### src/rtl/rev_count_seq_if.sv
// Command/status bundle between a command source and the rev_count_seq sequencer.
// master: command source side; slave: sequencer side.
interface rev_count_seq_if #(
    parameter int WIDTH = 16,
    parameter int LAPW  = 8
);
    logic             start;
    logic             dir;
    logic [WIDTH-1:0] lo;
    logic [WIDTH-1:0] hi;
    logic             tick;
    logic             abort;
    logic [WIDTH-1:0] cnt;
    logic             S;
    logic             Rc;
    logic             busy;
    logic             done;
    logic             err;
    logic [LAPW-1:0]  laps;

    modport master (
        output start, dir, lo, hi, tick, abort,
        input  cnt, S, Rc, busy, done, err, laps
    );

    modport slave (
        input  start, dir, lo, hi, tick, abort,
        output cnt, S, Rc, busy, done, err, laps
    );
endinterface

### src/rtl/rev_count_seq.sv
// Sequencer for the reversible up/down counter datapath.
// Optional feature macro: REV_PINGPONG_EN -- when defined, hitting a limit on a
// tick reverses direction and counts laps instead of ending the run.
//
// state | meaning
// IDLE  | waiting for start; cnt/S/err/laps hold from the previous run
// LOAD  | one cycle: counter loaded with the start value for the direction
// RUN   | stepping on tick until a limit (or abort)
// DONE  | one-cycle done pulse, then back to IDLE
module rev_count_seq #(
    parameter int WIDTH = 16,
    parameter int LAPW  = 8
) (
    input logic           clk,
    input logic           rst,
    rev_count_seq_if.slave bus
);
    typedef enum logic [1:0] {IDLE, LOAD, RUN, DONE} state_t;

    state_t           state, state_nxt;
    logic [WIDTH-1:0] cnt_r, lo_r, hi_r;
    logic             s_r, err_r;
    logic             rc, busy, done;
    logic             bad_lim;
    logic             limit_tick;

    assign bad_lim    = bus.lo > bus.hi;
    assign limit_tick = bus.tick && rc && !bus.abort;

    // State register.
    always_ff @(posedge clk or posedge rst) begin
        if (rst) state <= IDLE;
        else     state <= state_nxt;
    end

    // Next-state decode; abort has priority over the limit, which beats a step.
    always_comb begin
        state_nxt = state;
        unique case (state)
            IDLE: if (bus.start) state_nxt = bad_lim ? DONE : LOAD;
            LOAD: state_nxt = RUN;
            RUN: begin
                if (bus.abort) begin
                    state_nxt = DONE;
                end else if (bus.tick && rc) begin
`ifdef REV_PINGPONG_EN
                    state_nxt = RUN;
`else
                    state_nxt = DONE;
`endif
                end
            end
            DONE: state_nxt = IDLE;
            default: state_nxt = IDLE;
        endcase
    end

    // Status outputs decoded from state; Rc compares against the active limit.
    always_comb begin
        busy = 1'b0;
        done = 1'b0;
        rc   = 1'b0;
        unique case (state)
            LOAD: busy = 1'b1;
            RUN: begin
                busy = 1'b1;
                rc   = cnt_r == (s_r ? hi_r : lo_r);
            end
            DONE: done = 1'b1;
            default: ;
        endcase
    end

    // Counter, direction, latched limits and sticky error.
    always_ff @(posedge clk or posedge rst) begin
        if (rst) begin
            cnt_r <= '0;
            lo_r  <= '0;
            hi_r  <= '0;
            s_r   <= 1'b0;
            err_r <= 1'b0;
        end else begin
            unique case (state)
                IDLE: begin
                    if (bus.start) begin
                        lo_r  <= bus.lo;
                        hi_r  <= bus.hi;
                        s_r   <= bus.dir;
                        err_r <= bad_lim;
                    end
                end
                LOAD: cnt_r <= s_r ? lo_r : hi_r;
                RUN: begin
                    if (!bus.abort && bus.tick && !rc)
                        cnt_r <= s_r ? cnt_r + WIDTH'(1) : cnt_r - WIDTH'(1);
`ifdef REV_PINGPONG_EN
                    if (limit_tick) s_r <= ~s_r;
`endif
                end
                default: ;
            endcase
        end
    end

`ifdef REV_PINGPONG_EN
    logic [LAPW-1:0] laps_r;

    // Lap counter: cleared by an accepted start, bumped on each reversal.
    always_ff @(posedge clk or posedge rst) begin
        if (rst)                           laps_r <= '0;
        else if (state == IDLE && bus.start) laps_r <= '0;
        else if (state == RUN && limit_tick) laps_r <= laps_r + LAPW'(1);
    end

    assign bus.laps = laps_r;
`else
    assign bus.laps = '0;
`endif

    assign bus.cnt  = cnt_r;
    assign bus.S    = s_r;
    assign bus.Rc   = rc;
    assign bus.busy = busy;
    assign bus.done = done;
    assign bus.err  = err_r;
endmodule

### src/flat_wrapper.sv
// flat-port wrapper written by rule: the top's interface ports become plain ports
module rev_count_seq_flat 
#(
    parameter int WIDTH = 16,
    parameter int LAPW  = 8
)
  (clk, rst, bus_start, bus_dir, bus_lo, bus_hi, bus_tick, bus_abort, bus_cnt, bus_S, bus_Rc, bus_busy, bus_done, bus_err, bus_laps);
  rev_count_seq_if #(.WIDTH(WIDTH), .LAPW(LAPW)) bus_i ();
  input logic clk;
  input logic rst;
  input wire logic [$bits(bus_i.start)-1:0] bus_start;
  input wire logic [$bits(bus_i.dir)-1:0] bus_dir;
  input wire logic [$bits(bus_i.lo)-1:0] bus_lo;
  input wire logic [$bits(bus_i.hi)-1:0] bus_hi;
  input wire logic [$bits(bus_i.tick)-1:0] bus_tick;
  input wire logic [$bits(bus_i.abort)-1:0] bus_abort;
  output wire logic [$bits(bus_i.cnt)-1:0] bus_cnt;
  output wire logic [$bits(bus_i.S)-1:0] bus_S;
  output wire logic [$bits(bus_i.Rc)-1:0] bus_Rc;
  output wire logic [$bits(bus_i.busy)-1:0] bus_busy;
  output wire logic [$bits(bus_i.done)-1:0] bus_done;
  output wire logic [$bits(bus_i.err)-1:0] bus_err;
  output wire logic [$bits(bus_i.laps)-1:0] bus_laps;
  assign bus_i.start = bus_start;
  assign bus_i.dir = bus_dir;
  assign bus_i.lo = bus_lo;
  assign bus_i.hi = bus_hi;
  assign bus_i.tick = bus_tick;
  assign bus_i.abort = bus_abort;
  assign bus_cnt = bus_i.cnt;
  assign bus_S = bus_i.S;
  assign bus_Rc = bus_i.Rc;
  assign bus_busy = bus_i.busy;
  assign bus_done = bus_i.done;
  assign bus_err = bus_i.err;
  assign bus_laps = bus_i.laps;
  rev_count_seq #(.WIDTH(WIDTH), .LAPW(LAPW)) u_core (.clk(clk), .rst(rst), .bus(bus_i));
endmodule
### config.mk
export PLATFORM = asap7
export DESIGN_NAME = rev_count_seq_flat
export DESIGN_NICKNAME = d
export VERILOG_FILES = /design/src/rtl/rev_count_seq_if.sv /design/src/rtl/rev_count_seq.sv /design/src/flat_wrapper.sv
export SDC_FILE = /design/constraint.sdc
export NUM_CORES = 1
export LEC_CHECK = 0
export BUFFER_PORTS_ARGS = -buffer_cell BUFx2_ASAP7_75t_R
export CORE_ASPECT_RATIO = 1.5
export CORE_UTILIZATION = 59
export CORNER = TC
export DETAILED_ROUTE_END_ITERATION = 6
export GPL_ROUTABILITY_DRIVEN = 0
export PLACE_DENSITY = 0.82
export SYNTH_ARGS = -nofsm -noshare
export SYNTH_HDL_FRONTEND = slang
export SYNTH_SLANG_ARGS = --single-unit
### constraint.sdc
# times in ps, capacitances in fF
create_clock -name clk -period 603 [get_ports clk]
set_input_delay 60.3 -clock clk [delete_from_list [all_inputs] [get_ports clk]]
set_output_delay 60.3 -clock clk [all_outputs]
set_load 2 [all_outputs]
=== Yosys cells after proc, flatten, opt, wreduce, memory -nomap -nowiden ===
Index checks and enable logic that the tools add are counted.

* Register bits: 52
* Bits in latches: 0
* Bits in writable memories: 0
* Memory bits (read-only): 0
* Input bits: 38
* Output and inout bits: 29
* Logic and storage cells: 40
* Memories: 0

* Add/sub/neg operators: 2
* Multiply operators: 0
* Divide/modulo/power cells: 0
* Magnitude comparators: 1
* Eq/ne operators: 7
* Shifts and indexed selects: 0
* Mux-type cells: 13
* Bitwise gates (word level): 0
* Reductions and logical operators: 11

{| class="wikitable"
|+ Operator list
! operator !! count
|-
| two-way mux 16 bit || 4
|-
| case mux 16 bit (2 select lines) || 1
|-
| adder 16 x 1 -> 16 bit (second input constant) || 1
|-
| equality test 16 bit || 1
|-
| greater-than comparator 16 bit || 1
|-
| subtractor 16 x 1 -> 16 bit (second input constant) || 1
|-
| two-way mux 2 bit || 4
|-
| case mux 2 bit (4 select lines) || 1
|-
| AND reduction 2 bit || 3
|-
| equality test 2 bit (second input constant) || 2
|-
| logical AND 1 bit || 3
|-
| two-way mux 1 bit || 3
|-
| inequality test 3 x 2 -> 1 bit (second input constant) || 1
|-
| equality test 2 x 1 -> 1 bit (second input constant) || 1
|-
| logical NOT 1 bit || 2
|-
| logical NOT 2 bit || 1
|-
| inequality test 2 x 1 -> 1 bit (second input constant) || 1
|-
| inequality test 2 bit (second input constant) || 1
|-
| nonzero test 2 bit || 1
|-
| OR reduction 2 bit || 1
|}

=== Depth between registers and ports, before layout ===
Gate-level depths: netlist (run 1).

* Depth after elaboration: 7
* Gate-level depth with buffers: 15
* Mapped depth without buffers: 10

=== Least setup slack after synthesis (run 1) ===
OpenSTA, ideal clock, no wires.

* Path type: register -> register
* Start point: register u_core.s_r, in the netlist u_core.bus.S
* End point: register u_core.cnt_r[14], in the netlist u_core.bus.cnt[14]
* Setup time: 23.4 ps
* Data arrival time: 462.4 ps
* Required time: 579.6 ps
* Setup slack: 117.2 ps
* Cell stages (with the launch flop): 16
* Buffers on the path: 5
* Period minus slack after synthesis: 485.8 ps
* Cell sequence: DFFASRHQNx1 -> BUFx6f -> INVx4 -> BUFx12f -> BUFx2 -> BUFx2 -> BUFx2 -> FAx1 -> INVx1 -> OA31x2 -> AO21x1 -> OR4x1 -> AO21x1 -> OA21x2 -> OA22x2 -> OAI21x1

* Cells in the longest elaborated chain, start to end: 7
* Elaborated cells on any way between the ends: 11
* Classes of those cells: 2 x eq/ne; 6 x mux; 3 x reduce/logical

{| class="wikitable"
|+ Ends and longest elaborated chain
! what !! line !! source
|-
| start: declaration || rev_count_seq.sv:22 || <nowiki>logic s_r, err_r;</nowiki>
|-
| start signal: assignment || rev_count_seq.sv:88 || <nowiki>s_r <= bus.dir;</nowiki>
|-
| two-way mux 16 bit || rev_count_seq.sv:67 || <nowiki>rc = cnt_r == (s_r ? hi_r : lo_r);</nowiki>
|-
| equality test 16 bit || rev_count_seq.sv:67 ||
|-
| two-way mux 1 bit || rev_count_seq.sv:63 || <nowiki>unique case (state)</nowiki>
|-
| logical NOT 1 bit || rev_count_seq.sv:94 || <nowiki>if (!bus.abort && bus.tick && !rc)</nowiki>
|-
| logical AND 1 bit || rev_count_seq.sv:94 ||
|-
| inequality test 2 x 1 -> 1 bit (no line) || n/a ||
|-
| AND reduction 2 bit (no line) || n/a ||
|-
| end signal: assignment || rev_count_seq.sv:92 || <nowiki>LOAD: cnt_r <= s_r ? lo_r : hi_r;</nowiki>
|-
| end signal: assignment || rev_count_seq.sv:95 || <nowiki>cnt_r <= s_r ? cnt_r + WIDTH'(1) : cnt_r - WIDTH'(1);</nowiki>
|-
| end: declaration || rev_count_seq.sv:21 || <nowiki>logic [WIDTH-1:0] cnt_r, lo_r, hi_r;</nowiki>
|}

Parallel ways exist; a longest one is shown, timed or not. The select of a mux whose other input is x is not followed.
A chain may end at the register's enable or synchronous reset.

=== Final worst setup path (run 1) ===
* Start point: register u_core.s_r, in the netlist u_core.bus.S
* End point: output bus_Rc

* Cells in the longest elaborated chain, start to end: 3

{| class="wikitable"
|+ Ends and longest elaborated chain
! what !! line !! source
|-
| two-way mux 16 bit || rev_count_seq.sv:67 ||
|-
| equality test 16 bit || rev_count_seq.sv:67 ||
|-
| two-way mux 1 bit || rev_count_seq.sv:63 ||
|-
| end: declaration || flat_wrapper.sv:19 || <nowiki>output wire logic [$bits(bus_i.Rc)-1:0] bus_Rc;</nowiki>
|}

Every way passes these cells.

==> metrics, run 1 <==
Tot Pwr=0.887 mW; slew at the pin closest to its max-slew limit=224 ps; Post-Syn Area per Cell=0.126 µm²; reg2reg end=u_core.bus.cnt[1]$_DFFE_PP0P_; post-CTS resize count=0; hold buffer count at cts=0; Worst Hold Launch=bus_hi[5]; CP required=543 ps; Placement Rows=47; yosys warns=1; cells after synthesis=511; Overflow after GRT=0; num ports=67; Setup TNS Final=0 ps; R2R Setup Slk=98 ps; clock tree buffer depth=2; CTS tree=built; final setup violation count=0; Area Overhead vs Synth=10.7%; HP Class=in2reg; Pins Over Slew Limit=0; Period minus WS final=510 ps; Worst VDD drop=0.00352 V; FF-to-FF path depth=9; drt drc=0; LEAKAGE=47.3 nW; Synth area leaders=DFFASRHQNx1 31%, OA21x2 9.5%, NAND2x1 7.6%, XNOR2x2 5.5%, AO21x1 4.5%; dpl cell area=70.3 µm²; post-route core utilization=66.1%; Worst Clk Skew=4.17 ps; status=finished, final reports clean; crit path max-delay cell type=BUFx3; worst skew pair latency=60 ps; Global Route Usage Sum=10.5%; post-CTS setup buffers=0; total of max-cap violations=0; Final Cycle Share=84.6%; Detail Placement HPWL=1.03 mm; via density per instance=7.12; Total Nets Final=632; Post-synth ARST share=100%; Synth Cell Area=64.2 µm²; top sig layer=M5; Critical Path Sink Type=output pin; CTS Buf Count=5; distinct cell type count after synthesis=40; Initial DRC Count=170; critical path, cell by cell=BUFx3, NAND2x1, OA211x2, AO21x1, OR4x1, OR4x1, NOR3x1, BUFx2; pin count of the biggest net entering global routing=68; first-pass GRT wire length=2.11 mm; CP peak stage delay=79 ps; CP max FO=54; via count=4900; DP Worst Slack=106 ps; Setup CP Type=reg2out; slew margin rel.=29.9%; initial core utilization=59.7%; unrepaired setup endpoints after global routing=false; port bufs=58; clk sink count=52; # diodes=0; pwr dens=12500 mW/mm²; cell taking the most area after synthesis=DFFASRHQNx1; CTS root buffer=BUFx4; drt wl/cell=1.91 µm; die width=10.5 µm; post-route setup slack=93.1 ps; M2 WL=423 µm; #FFs+latches synth=52; CP dominant cell by count=OR4x1; H-tree depth=2; design area=71.1 µm²; arrival time worst endpoint=450 ps; M4 wire len=101 µm; antenna-violating nets left=0; number of global-route vias before repair=4528; Worst Hold Path EP=u_core.hi_r[5]$_DFFE_PP0P_; core area=108 µm²; CP delay by family, top=simple AND/OR/NAND/NOR gates; share of the synthesized area in the top cell type=30.7%; height of the die=14.8 µm; register area share after synthesis=30.7%; Max Clock Freq=1960 MHz; Final Hold Vio Count=0; clock-pin slew on the worst setup and hold paths=30 ps; Post-Route WL=1.31 mm; CP Launch Type=flop; share of cells above drive strength 1=37.5%; routed wl M3=725 µm; Top FF cell, synth=DFFASRHQNx1; First-pass DRT Iterations=4; CP bufs+invs=2; reg-to-reg startpoint=u_core.bus.S$_DFFE_PP0P_; hold depth=2; die area=155 µm²
layer usage:
metal | global-route usage, % | vias to the layer above
M7 | 0 | -
M6 | 0 | 0
M5 | 3.80 | 0
M4 | 1.96 | 55
M3 | 23.9 | 323
M2 | 21.2 | 2667
M1 | - | 1855
power breakdown:
part           leakage (nW)  switching, mW  internal (mW)
clock network         0.895         0.0341         0.0187
registers              9.65         0.0845          0.181
logic                  36.7          0.280          0.289
stage by stage:
stage | instances | hold slack, ps
6_report | 688 | 20.8
5_1_grt | 688 | 17.8
4_1_cts | 688 | 20.1
3_5_place_dp | 680 | 70.9
3_3_place_gp | 680 | 70.8
2_1_floorplan | 569 | 69.0
cell families after synthesis:
family                     count (synthesis)  synth area share (%)
other                                      2                 0.136
DFF                                       52                  30.7
AOI/OAI and AO/OA                        171                  29.7
adders and majority gates                  7                  1.54
xor gates and xnor gates                  23                  5.74
buffers and inverters                    101                  9.85
and+or+nand+nor                          155                  22.3
cell type report:
| class | instances | area, µm² |
|---|---|---|
| Sequential cell | 52 | 19.7 |
| Clock buffer | 6 | 0.583 |
| Fill cell | 606 | 36.5 |
| Timing Repair Buffer | 62 | 4.64 |
| Multi-Input combinational cell | 356 | 38.1 |
| Tie cell | 60 | 2.62 |
| Inverter | 56 | 2.51 |
| Tap cell | 94 | 2.74 |
| Clock inverter | 2 | 0.190 |
worst max-delay path by stage:
stage,from,to,slack (ps),cells after the start
floorplan,u_core.bus.S$_DFFE_PP0P_,u_core.bus.cnt[14]$_DFFE_PP0P_,117,15
global placement,u_core.bus.S$_DFFE_PP0P_,u_core.bus.cnt[1]$_DFFE_PP0P_,111,9
detailed placement,u_core.bus.S$_DFFE_PP0P_,u_core.bus.cnt[0]$_DFFE_PP0P_,106,9
CTS,u_core.bus.S$_DFFE_PP0P_,bus_Rc,96,8
global route,u_core.bus.S$_DFFE_PP0P_,bus_Rc,82,8
finish,u_core.bus.S$_DFFE_PP0P_,bus_Rc,93,8
placed cells by master, fill, tap and decap left out, types with 4 or more instances in the layout:
cell type,instances
OA21x2,60
BUFx2,59
NAND2x1,56
INVx1,54
DFFASRHQNx1,52
TIEHIx1,52
AO21x1,33
AND2x2,28
XNOR2x2,22
OA211x2,21
OR3x1,18
OAI21x1,18
OR4x1,12
AOI21x1,9
AND3x1,9
AND4x1,9
TIELOx1,8
AO221x1,7
AO22x1,7
OR2x2,7
NOR2x1,6
OAI22x1,6
MAJx2,6
BUFx4,5
OR5x1,4
synthesized netlist by cell type, types with 2 or more instances:
cell type / number
OA211x2: 21
BUFx2: 39
NAND3x1: 2
OA21x2: 60
BUFx12f: 2
NOR2x1: 6
MAJx2: 6
AOI22x1: 2
BUFx6f: 2
AO21x1: 33
BUFx3: 2
OR3x1: 18
NAND2x1: 56
OR4x1: 12
OR2x2: 7
DFFASRHQNx1: 52
AND4x1: 9
OAI21x1: 18
OA22x2: 2
AND5x1: 2
INVx1: 55
OR5x1: 4
AND3x1: 9
OAI22x1: 6
AO221x1: 7
AOI21x1: 9
AO22x1: 7
XNOR2x2: 22
AND2x2: 28
AOI211x1: 3
flip-flops by register name (all words and copies together) (netlist names):
register	count
u_core.bus.err	1
u_core.bus.cnt	16
u_core.state	2
u_core.lo_r	16
u_core.hi_r	16
u_core.bus.S	1
Note: power is estimated with default switching activity, not from simulation.
==> run 2, diff against run 1 <==
Settings changed: ABC_AREA set to 1, CORE_UTILIZATION 59 to 61, PLACE_DENSITY 0.82 to 0.83.
Clock period 603 ps to 490 ps, I/O delays scaled along.
==> metrics, run 2 <==
pwr dens=17600 mW/mm² (+41%); cells after synthesis=708 (+39%); Pins Over Slew Limit=0 (unchanged); Area Overhead vs Synth=8.86%; CTS Buf Count=5 (unchanged); LEAKAGE=54.7 nW (+16%); Hold WS=6.55 ps (-14.3 ps); clock-pin slew on the worst setup and hold paths=28 ps (-2 ps); slew at the pin closest to its max-slew limit=233 ps (+8.38 ps); Tot Pwr=1.56 mW (+76%); #FFs+latches synth=52 (unchanged); die width=11.5 µm (+8.9%); yosys warns=1 (unchanged); die area=185 µm² (+19%); Setup TNS Final=0 ps (unchanged); distinct cell type count after synthesis=37 (-7.5%); Final Hold Vio Count=0 (unchanged); Detail Placement HPWL=1.32 mm (+29%); CP max FO=84 (+56%); Max Clock Freq=2120 MHz; # diodes=0 (unchanged); post-CTS setup buffers=0 (unchanged); CP required=441 ps (-102 ps); design area=89.1 µm² (+25%); slew margin rel.=27.2% (-2.6 points); dpl cell area=88.3 µm² (+26%); Final Cycle Share=96.1%; hold depth=2 (unchanged); clk sink count=52 (unchanged); core area=132 µm² (+23%); most frequent cells in the layout=111 x NOR2x1, 110 x NAND2x1, 91 x INVx1; final setup violation count=0 (unchanged); Initial DRC Count=104 (-39%); critical path, cell by cell=BUFx6f, NAND2x2, INVx1, OAI21x1, OA21x2, AND5x1, NAND2x1, NOR3x1, BUFx2; First-pass DRT Iterations=4 (unchanged); via density per instance=6.58 (-7.6%); cell taking the most area after synthesis=DFFASRHQNx1; Period minus WS final=471 ps; M4 wire len=93 µm (-7.9%); first-pass GRT wire length=2.60 mm (+23%); clock tree buffer depth=2 (unchanged); Post-synth ARST share=100% (unchanged); FF-to-FF path depth=11 (+2); Post-Syn Area per Cell=0.116 µm² (-8.0%); Setup CP Type=reg2out; crit path max-delay cell type=DFFASRHQNx1; total of max-cap violations=0 (unchanged); CP peak stage delay=78 ps (about the same); Placement Rows=52 (+11%); most common cell after layout, fill and taps aside=NOR2x1; initial core utilization=62.0% (+2.3 points); DP Worst Slack=75.4 ps (-31.0 ps); Synth Cell Area=81.8 µm² (+27%); Post-synth top cells=111 x NAND2x1, 111 x NOR2x1, 92 x INVx1; Total Nets Final=833 (+32%); num ports=67 (unchanged); Global Route Usage Sum=10.7% (+0.14 points); CP Launch Type=flop; antenna-violating nets left=0 (unchanged); register area share after synthesis=24.1% (-6.6 points); drt drc=0 (unchanged); port bufs=58 (unchanged); routed wl M3=896 µm (+24%); post-route setup slack=19.2 ps (-73.9 ps); CTS tree=built; Worst VDD drop=0.00525 V (+49%); hold buffer count at cts=0 (unchanged); M2 WL=507 µm (+20%); number of global-route vias before repair=5752 (+27%); unrepaired setup endpoints after global routing=false; Top FF cell, synth=DFFASRHQNx1; Worst Clk Skew=4.43 ps (+0.254 ps); height of the die=16.2 µm (+9.5%); Synth area leaders=DFFASRHQNx1 24%, NAND2x1 12%, NOR2x1 12%, AOI21x1 6.4%, OAI21x1 6.4%; drt wl/cell=1.78 µm (-7.1%); status=finished, final reports clean; Post-Route WL=1.59 mm (+21%); worst skew pair latency=60 ps (about the same); CTS root buffer=BUFx4; Critical Path Sink Type=output pin; share of the synthesized area in the top cell type=24.1% (-6.6 points); pin count of the biggest net entering global routing=85 (+25%); share of cells above drive strength 1=21.8% (-16 points); via count=5912 (+21%); HP Class=in2reg; H-tree depth=2 (unchanged); arrival time worst endpoint=422 ps (-28 ps); Overflow after GRT=0 (unchanged)
==> run 2: stage by stage <==
step           util (%)  cells
2_1_floorplan         -    766
3_3_place_gp       67.0    891
3_5_place_dp       67.0    891
4_1_cts            67.5    898
5_1_grt            67.5    898
6_report           67.5    898
==> run 2: final cells by class <==
| class | count | area (µm²) |
|---|---|---|
| Multi-Input combinational cell | 510 | 53.4 |
| Inverter | 98 | 4.42 |
| Sequential cell | 52 | 19.7 |
| Tap cell | 104 | 3.03 |
| Tie cell | 60 | 2.62 |
| Clock inverter | 2 | 0.146 |
| Fill cell | 742 | 42.9 |
| Clock buffer | 5 | 0.510 |
| Timing Repair Buffer | 67 | 5.19 |
==> run 2: per-layer routing <==
layer | part of all wire [%] | global-route usage, %
M7 | 0 | 0
M6 | 0 | 0
M5 | 6.0 | 4.62
M4 | 5.8 | 1.40
M3 | 56 | 25.1
M2 | 32 | 20.3
==> run 2: worst max-delay path: cells and delay by family, from the launching register on <==
family / cells / cell delay [ps]
flip-flops: 1 / 78
AO/OA/AOI/OAI: 2 / 46
AND/OR/NAND/NOR: 4 / 112
buffers and inverters: 3 / 99
==> run 2: what timing repair did <==
item	4_1_cts	5_1_grt
endpoints found under the setup margin	0	1
hold endpoints to repair	0	0
gates resized for setup	0	1
==> run 2: worst paths after layout <==
path / from / to / slack [ps]
worst max register to register: u_core.bus.S$_DFFE_PP0P_ / u_core.bus.cnt[11]$_DFFE_PP0P_ / 58
worst max-delay path: u_core.bus.S$_DFFE_PP0P_ / bus_Rc / 19
min in group asynchronous: rst / u_core.hi_r[0]$_DFFE_PP0P_ / 36
worst min register to register: u_core.bus.err$_DFFE_PP0P_ / u_core.bus.err$_DFFE_PP0P_ / 77
worst min-delay path: bus_dir / u_core.bus.S$_DFFE_PP0P_ / 7
max in group asynchronous: rst / u_core.hi_r[9]$_DFFE_PP0P_ / 403
==> run 2: power breakdown <==
part	total, mW	switching, mW	internal [mW]
combinational	1.18	0.678	0.501
sequential	0.325	0.107	0.217
clock	0.0611	0.0407	0.0204
==> run 2: cell families after synthesis <==
group,Yosys count,share of synthesized area [%]
and+or+nand+nor,299,34.9
DFF,52,24.1
other,2,0.107
AOI/OAI and AO/OA,171,22.6
buffers and inverters,144,10.6
adders and majority gates,5,0.891
xor gates and xnor gates,35,6.86
==> run 3, diff against run 2 <==
Settings changed: CORE_MARGIN set to 1, REMOVE_ABC_BUFFERS set to 1.
==> metrics, run 3 (synthesized netlist as in run 2, its figures left out) <==
CTS root buffer=BUFx4; die area=185 µm² (unchanged); Setup TNS Final=-3.69 ps (-3.69 ps); hold buffer count at cts=0 (unchanged); Pins Over Slew Limit=0 (unchanged); Non-Filler Instances=899 (+0.11%); H-tree depth=2 (unchanged); LEAKAGE=54.9 nW (+0.39%); num ports=67 (unchanged); Period minus WS final=494 ps (+22.9 ps); Initial DRC Count=136 (+31%); Overflow after GRT=0 (unchanged); port bufs=58 (unchanged); post-CTS setup buffers=0 (unchanged); design area=89.2 µm² (+0.13%); first-pass GRT wire length=2.62 mm (+0.77%); pwr dens=17600 mW/mm² (+0.35%); dpl cell area=88.4 µm² (about the same); slew at the pin closest to its max-slew limit=229 ps (-3.67 ps); core area=132 µm² (unchanged); Post-Route WL=1.62 mm (+1.3%); drt wl/cell=1.80 µm (+1.2%); clock tree buffer depth=2 (unchanged); most frequent cells in the layout=111 x NOR2x1, 111 x NAND2x1, 91 x INVx1; CP required=441 ps (about the same); Detail Placement HPWL=1.33 mm (+0.62%); pin count of the biggest net entering global routing=85 (unchanged); First-pass DRT Iterations=4 (unchanged); share of cells above drive strength 1=21.8% (-0.027 points); Max Clock Freq=2030 MHz (-4.6%); final setup violation count=1 (+1); number of global-route vias before repair=5701 (-0.89%); post-route setup slack=-3.69 ps (-22.9 ps); clk sink count=52 (unchanged); initial core utilization=62.0% (unchanged); # diodes=0 (unchanged); Final Cycle Share=101% (+4.7 points); Placement Rows=52 (unchanged); worst skew pair latency=60 ps (about the same); status=finished, violations left; failing checks=setup timing; post-route core utilization=67.6% (+0.088 points); via density per instance=6.45 (-2.0%); via count=5799 (-1.9%); Worst VDD drop=0.00487 V (-7.2%); antenna-violating nets left=0 (unchanged); post-CTS resize count=0 (unchanged); unrepaired setup endpoints after global routing=false; Critical Path Sink Type=output pin; Area Overhead vs Synth=9.00%; Hold WS=5.75 ps (-0.799 ps); Final Hold Vio Count=0 (unchanged); arrival time worst endpoint=445 ps (+23 ps); height of the die=16.2 µm (unchanged); Setup CP Type=reg2out; DP Worst Slack=70.4 ps (-5.04 ps); CTS tree=built; Worst Clk Skew=4.19 ps (-0.233 ps); die width=11.5 µm (unchanged); Tot Pwr=1.57 mW (+0.49%); total of max-cap violations=0 (unchanged); CTS Buf Count=5 (unchanged); FF+latch area=19.7 µm² (unchanged); FF-to-FF path depth=11 (unchanged); Total Nets Final=833 (unchanged); hold depth=2 (unchanged); # fillers=742 (unchanged); Global Route Usage Sum=10.7% (+0.054 points); drt drc=0 (unchanged); CP Launch Type=flop; HP Class=in2reg; CP max FO=84 (unchanged); slew margin rel.=28.4% (+1.1 points); area taken by multi-input logic gates=53.4 µm² (-0.11%); Inst Count DP=891 (unchanged); clock-pin slew on the worst setup and hold paths=31 ps (+3 ps)
## run 3: routing by layer
metal / track usage (%) / vias to the layer above / routed length, µm
M7: 0 / - / 0
M6: 0 / 0 / 0
M5: 3.41 / 0 / 73
M4: 1.78 / 54 / 108
M3: 25.3 / 275 / 911
M2: 21.0 / 3132 / 523
M1: - / 2338 / -
## run 3: worst paths after layout
check,endpoint,slack [ps],startpoint
max,bus_Rc,-4,u_core.bus.S$_DFFE_PP0P_
min,u_core.hi_r[8]$_DFFE_PP0P_,6,bus_hi[8]
max reg2reg,u_core.bus.cnt[4]$_DFFE_PP0P_,26,u_core.bus.S$_DFFE_PP0P_
min reg2reg,u_core.bus.err$_DFFE_PP0P_,79,u_core.bus.err$_DFFE_PP0P_
max in group asynchronous,u_core.bus.cnt[10]$_DFFE_PP0P_,404,rst
min in group asynchronous,u_core.bus.err$_DFFE_PP0P_,38,rst
## run 3: report_power, final
group	total, mW	internal, mW	switching, mW
registers	0.326	0.217	0.109
clock network	0.0659	0.0230	0.0429
logic	1.18	0.501	0.679
## run 3: worst max-delay path, stage by stage, from the launching register on
cell         delay, ps
DFFASRHQNx1         78
BUFx10              49
NAND2x1             59
INVx1               18
OAI21x1             20
OA21x2              26
AND5x1              41
NAND2x1             14
NOR3x1              14
BUFx2               23
## run 3: area by class of cell
cell class / count / area share (%)
clock buffer: 6 / 0.654
clock inverter: 2 / 0.213
inverter: 98 / 4.95
multi-input combinational: 510 / 59.8
sequential: 52 / 22.1
tap: 104 / 3.40
tie: 60 / 2.94
timing repair buffer: 67 / 5.89
